## src/rtl/lifo_arbiter_pkg.sv

```systemverilog
// Shared types for the LIFO arbiter: FSM states, decoded client operations
// and the pop-tag record that travels alongside each LIFO access.
package lifo_arb_pkg;

  // Tag id field is wide enough for any practical client count; the top narrows it.
  localparam int TAG_IDW = 8;

  typedef enum logic [1:0] {
    RUN,
    DRAIN,
    CLR
  } state_t;

  typedef enum logic [1:0] {
    OP_NONE,
    OP_PUSH,
    OP_POP,
    OP_SWAP
  } op_t;

  typedef struct packed {
    logic               vld;
    logic [TAG_IDW-1:0] id;
  } tag_t;

  function automatic op_t decode_op(input logic push, input logic pop);
    op_t op;
    op = OP_NONE;
    if (push && pop) op = OP_SWAP;
    else if (push)   op = OP_PUSH;
    else if (pop)    op = OP_POP;
    return op;
  endfunction

endpackage

```

## src/rtl/lifo_arbiter_if.sv

```systemverilog
// Client-facing bundle of the LIFO arbiter: request/ack handshake plus the
// tagged pop-data return path.
interface lifo_arbiter_if #(
  parameter int CLIENTS = 4,
  parameter int DWIDTH  = 8,
  parameter int IDW     = $clog2(CLIENTS)
);

  logic [CLIENTS-1:0]        cli_push_i;
  logic [CLIENTS-1:0]        cli_pop_i;
  logic [CLIENTS*DWIDTH-1:0] cli_data_i;
  logic [CLIENTS-1:0]        cli_ack_o;
  logic                      rd_valid_o;
  logic [IDW-1:0]            rd_id_o;
  logic [DWIDTH-1:0]         rd_data_o;

  modport master (
    output cli_push_i, cli_pop_i, cli_data_i,
    input  cli_ack_o, rd_valid_o, rd_id_o, rd_data_o
  );

  modport slave (
    input  cli_push_i, cli_pop_i, cli_data_i,
    output cli_ack_o, rd_valid_o, rd_id_o, rd_data_o
  );

endinterface

```

## src/rtl/lifo_arbiter_rr_arbiter.sv

```systemverilog
// Round-robin arbiter: picks the first eligible requester at or after the
// slot following the last winner; the pointer only moves on a grant.
module rr_arbiter #(
  parameter int N   = 4,
  parameter int IDW = $clog2(N)
) (
  input  logic           clk_i,
  input  logic           srst_i,
  input  logic [N-1:0]   i_elig,
  output logic [N-1:0]   o_gnt,
  output logic [IDW-1:0] o_id,
  output logic           o_valid
);

  logic [IDW-1:0] r_ptr;
  logic [N-1:0]   w_gnt;
  logic [IDW-1:0] w_id;
  logic           w_valid;
  int             w_idx;

  always_comb begin
    w_gnt   = '0;
    w_id    = '0;
    w_valid = 1'b0;
    w_idx   = 0;
    for (int k = 1; k <= N; k++) begin
      w_idx = int'(r_ptr) + k;
      if (w_idx >= N) w_idx = w_idx - N;
      if (!w_valid && i_elig[w_idx]) begin
        w_valid      = 1'b1;
        w_gnt[w_idx] = 1'b1;
        w_id         = IDW'(w_idx);
      end
    end
  end

  // Reset parks the pointer on the last client so client 0 wins first.
  always_ff @(posedge clk_i) begin
    if (srst_i)       r_ptr <= IDW'(N - 1);
    else if (w_valid) r_ptr <= w_id;
  end

  assign o_gnt   = w_gnt;
  assign o_id    = w_id;
  assign o_valid = w_valid;

endmodule

```

## src/rtl/lifo_arbiter.sv

```systemverilog
// Shares one LIFO between several clients: round-robin issue of push/pop/swap,
// shadow occupancy count, tagged pop-data return and a drain-then-clear sequence.
module lifo_arbiter
  import lifo_arb_pkg::*;
#(
  parameter int CLIENTS = 4,
  parameter int DWIDTH  = 8,
  parameter int AWIDTH  = 4
) (
  input  logic              clk_i,
  input  logic              srst_i,
  lifo_arbiter_if.slave     cli,
  input  logic              clear_i,
  output logic              busy_o,
  output logic [AWIDTH:0]   usedw_o,
  output logic              lifo_srst_o,
  output logic              lifo_wrreq_o,
  output logic              lifo_rdreq_o,
  output logic [DWIDTH-1:0] lifo_data_o,
  input  logic [DWIDTH-1:0] lifo_q_i
);

  localparam int              IDW      = $clog2(CLIENTS);
  localparam int              DEPTH    = 2 ** AWIDTH;
  localparam logic [AWIDTH:0] FULL_CNT = (AWIDTH + 1)'(DEPTH);
  localparam logic [AWIDTH:0] ONE_CNT  = (AWIDTH + 1)'(1);

  state_t              r_state;
  state_t              w_state_nxt;
  logic [AWIDTH:0]     r_cnt;
  logic [AWIDTH:0]     w_cnt_nxt;
  logic                r_wrreq;
  logic                r_rdreq;
  logic [DWIDTH-1:0]   r_data;
  tag_t                r_tag1;
  tag_t                r_tag2;
  tag_t                w_tag_in;

  logic [CLIENTS-1:0]  w_elig;
  logic [CLIENTS-1:0]  w_gnt;
  logic [IDW-1:0]      w_gnt_id;
  logic                w_gnt_vld;
  op_t                 w_op;
  logic [DWIDTH-1:0]   w_push_data;
  logic                w_wr_nxt;
  logic                w_rd_nxt;
  logic                w_rd_vld;

  // A swap only needs something to pop, so it is never blocked by a full LIFO.
  always_comb begin
    w_elig = '0;
    for (int i = 0; i < CLIENTS; i++) begin
      case (decode_op(cli.cli_push_i[i], cli.cli_pop_i[i]))
        OP_PUSH:         w_elig[i] = (r_cnt < FULL_CNT);
        OP_POP, OP_SWAP: w_elig[i] = (r_cnt != '0);
        default:         w_elig[i] = 1'b0;
      endcase
    end
    if (srst_i || (r_state != RUN)) w_elig = '0;
  end

  rr_arbiter #(
    .N   (CLIENTS),
    .IDW (IDW)
  ) u_rr (
    .clk_i   (clk_i),
    .srst_i  (srst_i),
    .i_elig  (w_elig),
    .o_gnt   (w_gnt),
    .o_id    (w_gnt_id),
    .o_valid (w_gnt_vld)
  );

  always_comb begin
    w_op        = OP_NONE;
    w_push_data = '0;
    if (w_gnt_vld) begin
      w_op        = decode_op(cli.cli_push_i[w_gnt_id], cli.cli_pop_i[w_gnt_id]);
      w_push_data = cli.cli_data_i[int'(w_gnt_id) * DWIDTH +: DWIDTH];
    end
  end

  assign w_wr_nxt     = (w_op == OP_PUSH) || (w_op == OP_SWAP);
  assign w_rd_nxt     = (w_op == OP_POP)  || (w_op == OP_SWAP);
  assign w_tag_in.vld = w_rd_nxt;
  assign w_tag_in.id  = TAG_IDW'(w_gnt_id);

  always_comb begin
    w_cnt_nxt = r_cnt;
    case (w_op)
      OP_PUSH: w_cnt_nxt = r_cnt + ONE_CNT;
      OP_POP:  w_cnt_nxt = r_cnt - ONE_CNT;
      default: w_cnt_nxt = r_cnt;
    endcase
    if (r_state == CLR) w_cnt_nxt = '0;
  end

  // DRAIN holds off the LIFO reset until every issued pop has returned its data.
  always_comb begin
    w_state_nxt = r_state;
    case (r_state)
      RUN:     if (clear_i) w_state_nxt = DRAIN;
      DRAIN:   if (!r_tag1.vld && !r_tag2.vld) w_state_nxt = CLR;
      CLR:     w_state_nxt = RUN;
      default: w_state_nxt = RUN;
    endcase
  end

  always_ff @(posedge clk_i) begin
    if (srst_i) r_state <= RUN;
    else        r_state <= w_state_nxt;
  end

  always_ff @(posedge clk_i) begin
    if (srst_i) begin
      r_cnt   <= '0;
      r_wrreq <= 1'b0;
      r_rdreq <= 1'b0;
      r_data  <= '0;
      r_tag1  <= '0;
      r_tag2  <= '0;
    end else begin
      r_cnt   <= w_cnt_nxt;
      r_wrreq <= w_wr_nxt;
      r_rdreq <= w_rd_nxt;
      r_data  <= w_wr_nxt ? w_push_data : '0;
      if (r_state == CLR) begin
        r_tag1 <= '0;
        r_tag2 <= '0;
      end else begin
        r_tag1 <= w_tag_in;
        r_tag2 <= r_tag1;
      end
    end
  end

  // Everything except the LIFO reset reads as zero while srst_i is held.
  assign w_rd_vld       = r_tag2.vld && !srst_i;
  assign cli.cli_ack_o  = w_gnt;
  assign cli.rd_valid_o = w_rd_vld;
  assign cli.rd_id_o    = w_rd_vld ? IDW'(r_tag2.id) : '0;
  assign cli.rd_data_o  = w_rd_vld ? lifo_q_i : '0;

  assign busy_o       = !srst_i && (r_state != RUN);
  assign usedw_o      = srst_i ? '0 : r_cnt;
  assign lifo_srst_o  = srst_i || (r_state == CLR);
  assign lifo_wrreq_o = r_wrreq && !srst_i;
  assign lifo_rdreq_o = r_rdreq && !srst_i;
  assign lifo_data_o  = srst_i ? '0 : r_data;

endmodule
```

## src/flat_wrapper.sv

```systemverilog
// flat-port wrapper written by rule: the top's interface ports become plain ports
module lifo_arbiter_flat import lifo_arb_pkg::*;
#(
  parameter int CLIENTS = 4,
  parameter int DWIDTH  = 8,
  parameter int AWIDTH  = 4
)
  (clk_i, srst_i, clear_i, busy_o, usedw_o, lifo_srst_o, lifo_wrreq_o, lifo_rdreq_o, lifo_data_o, lifo_q_i, cli_cli_push_i, cli_cli_pop_i, cli_cli_data_i, cli_cli_ack_o, cli_rd_valid_o, cli_rd_id_o, cli_rd_data_o);
  lifo_arbiter_if #(.CLIENTS(CLIENTS), .DWIDTH(DWIDTH)) cli_i ();
  input  logic clk_i;
  input  logic srst_i;
  input  logic clear_i;
  output logic busy_o;
  output logic [AWIDTH:0] usedw_o;
  output logic lifo_srst_o;
  output logic lifo_wrreq_o;
  output logic lifo_rdreq_o;
  output logic [DWIDTH-1:0] lifo_data_o;
  input  logic [DWIDTH-1:0] lifo_q_i;
  input wire logic [$bits(cli_i.cli_push_i)-1:0] cli_cli_push_i;
  input wire logic [$bits(cli_i.cli_pop_i)-1:0] cli_cli_pop_i;
  input wire logic [$bits(cli_i.cli_data_i)-1:0] cli_cli_data_i;
  output wire logic [$bits(cli_i.cli_ack_o)-1:0] cli_cli_ack_o;
  output wire logic [$bits(cli_i.rd_valid_o)-1:0] cli_rd_valid_o;
  output wire logic [$bits(cli_i.rd_id_o)-1:0] cli_rd_id_o;
  output wire logic [$bits(cli_i.rd_data_o)-1:0] cli_rd_data_o;
  assign cli_i.cli_push_i = cli_cli_push_i;
  assign cli_i.cli_pop_i = cli_cli_pop_i;
  assign cli_i.cli_data_i = cli_cli_data_i;
  assign cli_cli_ack_o = cli_i.cli_ack_o;
  assign cli_rd_valid_o = cli_i.rd_valid_o;
  assign cli_rd_id_o = cli_i.rd_id_o;
  assign cli_rd_data_o = cli_i.rd_data_o;
  lifo_arbiter #(.CLIENTS(CLIENTS), .DWIDTH(DWIDTH), .AWIDTH(AWIDTH)) u_core (.clk_i(clk_i), .srst_i(srst_i), .cli(cli_i), .clear_i(clear_i), .busy_o(busy_o), .usedw_o(usedw_o), .lifo_srst_o(lifo_srst_o), .lifo_wrreq_o(lifo_wrreq_o), .lifo_rdreq_o(lifo_rdreq_o), .lifo_data_o(lifo_data_o), .lifo_q_i(lifo_q_i));
endmodule
```

## config.mk

```make
export PLATFORM = ihp-sg13g2
export DESIGN_NAME = lifo_arbiter_flat
export DESIGN_NICKNAME = d
export VERILOG_FILES = /design/src/rtl/lifo_arbiter_pkg.sv /design/src/rtl/lifo_arbiter_if.sv /design/src/rtl/lifo_arbiter_rr_arbiter.sv /design/src/rtl/lifo_arbiter.sv /design/src/flat_wrapper.sv
export SDC_FILE = /design/constraint.sdc
export NUM_CORES = 1
export LEC_CHECK = 0
export BUFFER_PORTS_ARGS = -buffer_cell sg13g2_buf_2
export CORE_MARGIN = 20
export CORE_UTILIZATION = 40
export CTS_CLUSTER_SIZE = 5
export DETAILED_ROUTE_END_ITERATION = 10
export GPL_ROUTABILITY_DRIVEN = 0
export MAX_ROUTING_LAYER = Metal4
export PLACE_DENSITY_LB_ADDON = 0.15
export SYNTH_ARGS = -nofsm -noshare
export SYNTH_HDL_FRONTEND = slang
export SYNTH_SLANG_ARGS = --single-unit
```

## constraint.sdc

```tcl
create_clock -name clk_i -period 4.1 [get_ports clk_i]
set_input_delay 0.615 -clock clk_i [delete_from_list [all_inputs] [get_ports clk_i]]
set_output_delay 0.615 -clock clk_i [all_outputs]
set_load 0.05 [all_outputs]
```

# After elaboration in Yosys (flattened, before gate mapping)
# Index checks and enable logic that the tools add are counted.
# word_totals
ff_bits	25
output_inout_bits	32
elab_cells	166
# op_classes
addsub	10
n_lt_le_gt_ge	14
n_eq_ne	19
shift	1
mux	69
n_bitwise	5
n_reduce_logical	38
# op_table
operator	n
$ge A32 B1 Y1 const B	4
$lt A32 B4 Y1 const B	4
$mux W32	4
$mux W2	23
$ge A32 B4 Y1 const B	1
$shiftx A32 B6 Y8	1
$sub A32 B4 Y32 const B	1
$eq A2 B2 Y1 const B	11
$mux W4	5
$mux W1	18
$logic_and A1 B1 Y1	17
$mux W8	2
$bmux W1 S2	6
$eq A2 B1 Y1 const B	6
$or A4 B4 Y4	3
$pmux W5 S2	1
$reduce_or A2 Y1	5
$demux W1 S2	4
$pmux W1 S2	4
$sub A3 B3 Y4 const B	2
$add A2 B2 Y3 const B	2
$ge A3 B3 Y1 const B	2
$logic_not A1 Y1	6
$add A5 B1 Y5 const B	1
other kinds (18)	23

# Depth between registers and ports, before layout
# Gate-level depths: netlist of the first run.
# logic_depth
word_depth	30
ltp_mapped	13
ltp_nobuf	10

# By module
# A second synthesis of the first run with hierarchy kept.
# unflattened
cells_unflattened	196
hier_area_um2	3147.9
# by_module_without_submodules
module	n_inst	cells_per_inst	area_per_inst_um2	seq_area_each_um2
lifo_arbiter	1	148	2627.2	1126.7
rr_arbiter	1	48	520.7	98.0

# Worst setup path before layout of the first run
# Ideal clock, no wire load.
# synth_timing
path_type	input-to-output
startpoint	input port srst_i
endpoint	output port cli_cli_ack_o[1]
t_arrival_ns	1.563
t_required_ns	3.485
setup_slack_ns	1.922
path_stages	8
path_buffers	2
path_cell_list	or3_1 buf_1 a221oi_1 buf_4 a21oi_1 o21ai_1 nand2b_1 and2_1
# synth_via
elab_chain_cells	15
elab_cells_between_ends	30
classes_between	mux: 20; bitwise: 3; reduce/logical: 7
# synth_rtl
element	line	text
from (decl)	flat_wrapper.sv:11	input logic srst_i;
$logic_or A1 B1 Y1 *	lifo_arbiter.sv:59	if (srst_i || (r_state != RUN)) w_elig = '0;
$mux W4 *	lifo_arbiter.sv:59	
$bmux W1 S2	lifo_arbiter_rr_arbiter.sv:29	if (!w_valid && i_elig[w_idx]) begin
$mux W1 (implied by the code) (2 in a row)	lifo_arbiter_rr_arbiter.sv:29	
$mux W1	lifo_arbiter_rr_arbiter.sv:29	
$logic_not A1 Y1	lifo_arbiter_rr_arbiter.sv:29	
$logic_and A1 B1 Y1	lifo_arbiter_rr_arbiter.sv:29	
$mux W1	lifo_arbiter_rr_arbiter.sv:29	
$logic_not A1 Y1	lifo_arbiter_rr_arbiter.sv:29	
$logic_and A1 B1 Y1	lifo_arbiter_rr_arbiter.sv:29	
$mux W1	lifo_arbiter_rr_arbiter.sv:29	
$logic_not A1 Y1	lifo_arbiter_rr_arbiter.sv:29	
$logic_and A1 B1 Y1	lifo_arbiter_rr_arbiter.sv:29	
$mux W4 *	lifo_arbiter_rr_arbiter.sv:29	
to (decl)	flat_wrapper.sv:23	output wire logic [$bits(cli_i.cli_ack_o)-1:0] cli_cli_ack_o;
# Mark *: on every way between the ends. The rest lies on a longest branch, timed or not. The select of a mux whose other input is x is not followed.

# Worst setup path in the final report of the first run
# layout_timing
startpoint	input port srst_i
endpoint	register u_core.r_cnt[2]
# layout_via
elab_chain_cells	23
elab_cells_between_ends	42
classes_between	eq/ne: 2; mux: 30; reduce/logical: 10
# layout_rtl
element	line	text
$logic_or A1 B1 Y1	lifo_arbiter.sv:59	
$mux W4	lifo_arbiter.sv:59	
$bmux W1 S2	lifo_arbiter_rr_arbiter.sv:29	
$mux W1 (implied by the code) (2 in a row)	lifo_arbiter_rr_arbiter.sv:29	
$mux W1	lifo_arbiter_rr_arbiter.sv:29	
$logic_not A1 Y1	lifo_arbiter_rr_arbiter.sv:29	
$logic_and A1 B1 Y1	lifo_arbiter_rr_arbiter.sv:29	
$mux W1	lifo_arbiter_rr_arbiter.sv:29	
[6 not listed]	-	
$bmux W1 S2	lifo_arbiter.sv:78	w_op = decode_op(cli.cli_push_i[w_gnt_id], cli.cli_pop_i[w_gnt_id]);
$mux W1 (implied by the code)	lifo_arbiter.sv:78	
$mux W2	lifo_arbiter_pkg.sv:31	else if (pop) op = OP_POP;
$mux W2	lifo_arbiter_pkg.sv:30	else if (push) op = OP_PUSH;
$mux W2	lifo_arbiter_pkg.sv:29	if (push && pop) op = OP_SWAP;
$mux W2	lifo_arbiter.sv:77	if (w_gnt_vld) begin
$eq A2 B2 Y1 / $eq A2 B1 Y1 (equally long branches)	lifo_arbiter.sv:90	case (w_op)
$pmux W5 S2 / $reduce_bool A2 Y1 (equally long branches)	-	
to (signal assigned)	lifo_arbiter.sv:123	r_cnt <= w_cnt_nxt;
to (decl)	lifo_arbiter.sv:30	logic [AWIDTH:0] r_cnt;
# Several ways; a longest one is shown, not always the timed one. The select of a mux whose other input is x is not followed.
# A chain may end at the register's enable or synchronous reset.

==> out/results.ini, run 1 <==
[synth]
synth_top_area_cell=dfrbpq_1
synthTopCellsByCount=29 x nor2b_1, 25 x dfrbpq_1, 20 x and2_1
yosysSeqAreaShare=0.3469
ys_types=36
synthCells=230
synth.most_common_cell=nor2b_1
yosysWarnings=1
synth_ff_type=dfrbpq_1
yosys-top-cells-area=dfrbpq_1 35%, mux4_1 9.7%, nor2b_1 7.5%, and2_1 5.1%, a21oi_1 4.6%
synth_area_um2=3531
synth_top_area_share=0.3469
post_synth.cell_area_avg_um2=15.35
synth_seq_cells=25

[critical_path]
rr_endpoint=u_core.r_cnt[2]$_SDFFE_PP0P_
critical_path_arrival_ps=2880
ff2ff_path_depth=12
path_cells=buf_2 -> or3_1 -> a221oi_1 -> buf_1 -> nor2_2 -> or2_1 -> a21o_2 -> inv_2 -> buf_1 -> buf_1 -> mux2_1 -> a22oi_1 -> mux2_1 -> nand3_1
cp.required_ps=4170
cp-end-kind=flop
startpoint_type=primary input
slowest_stage=buf_1
r2r-start=u_core.r_cnt[0]$_SDFFE_PP0P_
path_class=primary input to flop
cp_slowest_stage_delay_ps=270
critPathMostFrequentCell=buf_1
reg2reg_slack_ps=1460
cp_max_fo=8

[route]
num_vias=1866
drt_iter0_drc=74
wl_per_cell_um=22.47
ant_nets=0
drt-total-wl_um=7774
via_per_inst=5.393
drt_first_pass_iters=4
drc=0

[finish]
multi_input_area_um2=2050
antenna_cells=0
drive_above_1_share=0.2746
fillers=508
regArea_um2=1225
finalNonFillerCells=346
synthToLayoutAreaGrowth_pct=27.39
final_nets=396

[place]
portBuffers=82
placedCellCount=338
dp_hpwl_um=6644

[power_and_ir_drop]
p_per_area_nw_per_um2=273.3
leakage_nw=270.5
ir_drop_mv=1.493

[worst_hold_path]
hold_end=u_core.r_tag2[1]$_SDFF_PP0_
worstHoldPathType=flop to flop
min_delay_path_depth=1
min_from=u_core.r_tag1[1]$_SDFF_PP0_

[global_routing]
grt_max_degree=9
use_metal3=0.09227
grt_pass1_wl_um=11760
grtUsagemetal4=0
gr-total-overflow=0
use_metal2=0.1523
grt_pass1_vias=1876
grt_util_all_layers=0.08261
top_usage_layer=Metal2
antenna_found_initial=0

[floorplanning]
dieHeight_um=134.0
start_util=0.4158
tap_cells=0
die-area_um2=17940
coreArea_um2=8491
die_w_um=134.0
rows=24
pin_count=83

[sta]
period_needed_ps=2807
relSlewSlack=0.8311
slew_viol_final=0
rsz0062_at_grt=false
drv_fanout=0
setup_tns_ps=0
setup_viol_count_final=0
hold_viol_final=0
clock_skew_ps=11.07
tightest_slew_ps=423.4
layout_worst_path_cycle_share=0.6847
max_freq_mhz=356.2

[clock_network]
clkSinkCount=25
cts_buffers=5
cts_buffer_depth=2
clk_latency_ps=200
post_cts_resized=0
cts_setup_buffers=0
root_buffer=buf_4
clkSlewWorstSetupHoldPaths_ps=50
cts_tree=built
ctsHoldBuffers=0
htreeDepth=2

[outcome]
status=complete, no violations

[flow_run]
maxCapViolCount=0

-- worst max-delay path, delay by kind of cell --
| family | cells | cell delay [ps] |
|---|---|---|
| buffers and inverters | 5 | 800 |
| AO/OA/AOI/OAI | 3 | 510 |
| multiplexers | 2 | 470 |
| AND/OR/NAND/NOR | 4 | 500 |
-- metal layers --
metal   vias to the layer above  wire length, µm  share of wire
Metal1                     1042                -              -
Metal2                      806             4245           0.55
Metal3                       18             3464           0.45
Metal4                        0               64         0.0082
Metal5                        -                0              0
-- stage by stage --
step / util / hold slack, ps / instance area (µm²) / power (mW) / worst slack (ps)
2_1_floorplan: - / 244.0 / 3705 / 1.030 / 1922
5_1_grt: 0.5297 / 281.1 / 4498 / 1.300 / 1149
3_3_place_gp: 0.5192 / 245.7 / 4409 / 1.131 / 1173
3_5_place_dp: 0.5192 / 247.5 / 4409 / 1.134 / 1101
4_1_cts: 0.5297 / 270.9 / 4498 / 1.238 / 1311
6_report: 0.5297 / 267.9 / 4498 / 1.229 / 1293
-- cell usage in the layout (no fill, tap or decap), drive strengths merged, types with 4 or more instances in the layout --
cell	instances
mux4	9
or2	4
nand3b	5
nand2	6
nor2b	29
and2	21
or3	5
nand2b	7
tiehi	25
buf	102
a21o	4
a22oi	5
o21ai	12
a221oi	8
a21oi	19
dfrbpq	25
inv	20
mux2	8
nor2	15
-- logic make-up (layout without fill, tap and decap cells) --
group,after synthesis,count (layout),synth area share
AO/OA/AOI/OAI,48,48,0.1444
multiplexers,17,17,0.1382
other,1,25,0.002056
AND/OR/NAND/NOR,107,107,0.2898
flip-flops,25,25,0.3469
XOR/XNOR,2,2,0.008222
buffers and inverters,30,122,0.07040
-- state kept, by name, indices dropped and copies added, names as in the netlist --
signal,count
u_core.r_data,8
u_core.r_state,2
u_core.r_tag1,3
u_core.r_rdreq,1
u_core.r_tag2,3
u_core.r_wrreq,1
u_core.u_rr.r_ptr,2
u_core.r_cnt,5
-- power breakdown --
part           switching [mW]  total (mW)  internal, mW
combinational           0.331       0.647         0.316
clock                  0.0546       0.102        0.0473
sequential             0.0357       0.480         0.444
total                   0.422        1.23         0.807
-- worst max-delay path by stage --
stage               cells after the start    from                      endpoint  slack [ps]
detailed placement                     14  srst_i  u_core.r_cnt[2]$_SDFFE_PP0P_        1100
global route                           15  srst_i   u_core.r_data[0]$_SDFF_PP0_        1150
finish                                 14  srst_i  u_core.r_cnt[2]$_SDFFE_PP0P_        1290
CTS                                    14  srst_i  u_core.r_cnt[2]$_SDFFE_PP0P_        1310
global placement                       15  srst_i   u_core.r_data[1]$_SDFF_PP0_        1170
floorplan                               8  srst_i              cli_cli_ack_o[1]        1920
-- layout make-up --
cell class | count | area share
repair buffers | 97 | 0.1896
inverters | 17 | 0.02219
clock inverters | 3 | 0.003630
tie cells | 25 | 0.04034
clock buffers | 5 | 0.01614
multi-input cells | 174 | 0.4558
flip-flops and latches | 25 | 0.2723
(Power assumes the default switching activity.)
==> inputs of run 2 (changes only) <==
clock period = 2.9 ns   (was 4.1 ns; I/O delays follow)
==> run 2 against run 1 <==
Net effect:
- combinational power grew 42%
- register-to-register slack lost 770 ps
- utilization is essentially flat
- count of clock-buffer cells in the layout is the same
- clock skew shrank 6.4 ps
- setup slack lost 600 ps
- cell count is the same
- critical path type is now flop to primary output
- largest power group unchanged
==> out/results.ini, run 2 (same netlist as run 1, synthesis figures left out) <==
[outcome]
status=complete, no violations  ; unchanged

[clock_network]
clk_latency_ps=190  ; was 200 ps
cts_buffer_depth=2  ; unchanged
cts_setup_buffers=0  ; unchanged
clkSinkCount=25  ; unchanged
ctsHoldBuffers=0  ; unchanged
clkSlewWorstSetupHoldPaths_ps=50  ; about the same
post_cts_resized=0  ; unchanged
htreeDepth=2  ; unchanged
cts_buffers=5  ; unchanged
cts_tree=built  ; unchanged
root_buffer=buf_4  ; unchanged

[sta]
slew_viol_final=0  ; unchanged
drv_fanout=0  ; unchanged
setup_viol_count_final=0  ; unchanged
hold_viol_final=0  ; unchanged
holdWs_ps=262.8  ; was 267.9 ps
setup_tns_ps=0  ; unchanged
clock_skew_ps=4.697  ; was 11.07 ps
max_freq_mhz=453.1
relSlewSlack=0.8250  ; was 0.8311
rsz0062_at_grt=false  ; unchanged
tightest_slew_ps=438.8  ; was 423.4 ps
layout_worst_path_cycle_share=0.7611
period_needed_ps=2207

[worst_hold_path]
hold_end=u_core.r_tag2[0]$_SDFF_PP0_  ; was u_core.r_tag2[1]$_SDFF_PP0_
worstHoldPathType=flop to flop  ; unchanged
min_from=u_core.r_tag1[0]$_SDFF_PP0_  ; was u_core.r_tag1[1]$_SDFF_PP0_
min_delay_path_depth=1  ; unchanged

[critical_path]
critPathLaunch=u_core.r_cnt[0]$_SDFFE_PP0P_  ; was srst_i
rr_endpoint=u_core.r_cnt[2]$_SDFFE_PP0P_  ; unchanged
path_class=flop to primary output  ; was primary input to flop
reg2reg_slack_ps=690  ; was 1460 ps
cp-end-kind=primary output  ; was flop
ff2ff_path_depth=9  ; was 12
critical_path_arrival_ps=1770  ; was 2880 ps
cp.required_ps=2470  ; was 4170 ps
cp_max_fo=8  ; unchanged
startpoint_type=flop  ; was primary input
r2r-start=u_core.r_cnt[0]$_SDFFE_PP0P_  ; unchanged

[power_and_ir_drop]
share_comb_of_total_power=0.527  ; about the same
p_switching_mw=0.5935  ; was 0.4215 mW
intPower_mw=1.144  ; was 0.8073 mW
p_per_area_nw_per_um2=386.2  ; was 273.3 nW/µm²
swShare=0.3416  ; was 0.3430
pwr-share-seq=0.392  ; was 0.390
ir_drop_mv=3.103  ; was 1.493 mV
leakage_nw=267.4  ; was 270.5 nW
p_clk_frac=0.081  ; was 0.083

[global_routing]
grt_pass1_vias=1928  ; was 1,876
antenna_found_initial=0  ; unchanged
use_metal3=0.09427  ; was 0.09227
top_usage_layer=Metal2  ; unchanged
grt_util_all_layers=0.08405  ; was 0.08261
use_metal2=0.1544  ; was 0.1523
grt_max_degree=9  ; unchanged
grtUsagemetal4=0  ; unchanged
gr-total-overflow=0  ; unchanged
grt_pass1_wl_um=12030  ; was 11,760 µm

[route]
via_per_inst=5.387  ; was 5.393
drt-total-wl_um=7927  ; was 7774 µm
wl_metal3_um=3539  ; was 3464 µm
drt_iter0_drc=68  ; was 74
wl_metal2_um=4249  ; was 4245 µm
drt_first_pass_iters=4  ; unchanged
ant_nets=0  ; unchanged
metal4_length_um=139  ; was 64 µm
num_vias=1864  ; was 1,866
drc=0  ; unchanged
wl_per_cell_um=22.91  ; was 22.47 µm

[finish]
largest_register_ffs=8  ; unchanged
antenna_cells=0  ; unchanged
mostFrequentLayoutCells=83 x buf_2, 29 x nor2b_1, 25 x dfrbpq_1, 25 x tiehi, 20 x and2_1  ; was 82 x buf_2, 29 x nor2b_1, 25 x dfrbpq_1, 25 x tiehi, 20 x and2_1
drive_above_1_share=0.2775  ; was 0.2746
synthToLayoutAreaGrowth_pct=27.44  ; was 27.39%
final_cell_area_um2=4500  ; was 4498 µm²
layout.cells.most_common=buf_2  ; unchanged
final_util=0.5299  ; was 0.5297
final_nets=396  ; unchanged
regMostFlops=u_core.r_data  ; unchanged
reg.largest.list=u_core.r_data (8), u_core.r_cnt (5)  ; unchanged

[floorplanning]
tap_cells=0  ; unchanged
pin_count=83  ; unchanged
rows=24  ; unchanged
die_w_um=134.0  ; unchanged
start_util=0.4158  ; unchanged
coreArea_um2=8491  ; unchanged
dieHeight_um=134.0  ; unchanged
die-area_um2=17940  ; unchanged

[place]
dp_hpwl_um=6702  ; was 6644 µm
portBuffers=82  ; unchanged
post_dp_cell_area_um2=4411  ; was 4409 µm²

[flow_run]
maxCapViolCount=0  ; unchanged

## run 2: changes by cell type in the layout (fill, tap and decap cells not counted)
cell   before  now
buf_2      82   83
buf_1      15   14
## run 2: critical path, cell delays in order, from the launching register on
cell	delay (ps)
dfrbpq_1	260
nor4_2	390
a221oi_1	260
buf_1	170
and2_1	110
o21ai_1	90
a21oi_1	90
nor2b_1	60
buf_2	150
## run 2: layout make-up
type                       instances  area (µm²)
clock buffer                       5       72.58
timing repair buffer              97       854.6
sequential                        25        1225
multi-input combinational        174        2050
inverter                          17       99.79
fill                             523        3992
tie                               25       181.4
clock inverter                     3       16.33
## run 2: worst max-delay path by stage
stage / to / depth (start not counted)
after floorplan: u_core.r_cnt[2]$_SDFFE_PP0P_ / 11
after global placement: u_core.r_cnt[2]$_SDFFE_PP0P_ / 11
after detailed placement: u_core.r_cnt[2]$_SDFFE_PP0P_ / 11
after CTS: cli_cli_ack_o[3] / 8
after global routing: cli_cli_ack_o[3] / 8
final: cli_cli_ack_o[3] / 8
## run 2: per-layer routing
layer | part of all wire | up-vias
Metal1 | - | 1039
Metal2 | 0.54 | 799
Metal3 | 0.45 | 26
Metal4 | 0.018 | 0
Metal5 | 0 | -
## run 2: power by group through the flow
stage | registers (mW) | logic (mW) | clock network (mW)
3_5_place_dp | 0.688 | 0.917 | 0
4_1_cts | 0.682 | 0.921 | 0.149
6_report | 0.681 | 0.916 | 0.141
3_3_place_gp | 0.687 | 0.911 | 0
2_1_floorplan | 0.669 | 0.787 | 0
5_1_grt | 0.690 | 0.989 | 0.161
## run 2: through the flow
step | cells | setup WS, ps | total power [mW]
floorplan | 254 | 928.0 | 1.456
global placement | 338 | 695.0 | 1.598
detailed placement | 338 | 649.4 | 1.605
CTS | 346 | 715.8 | 1.752
global route | 346 | 546.1 | 1.840
finish | 346 | 692.8 | 1.738
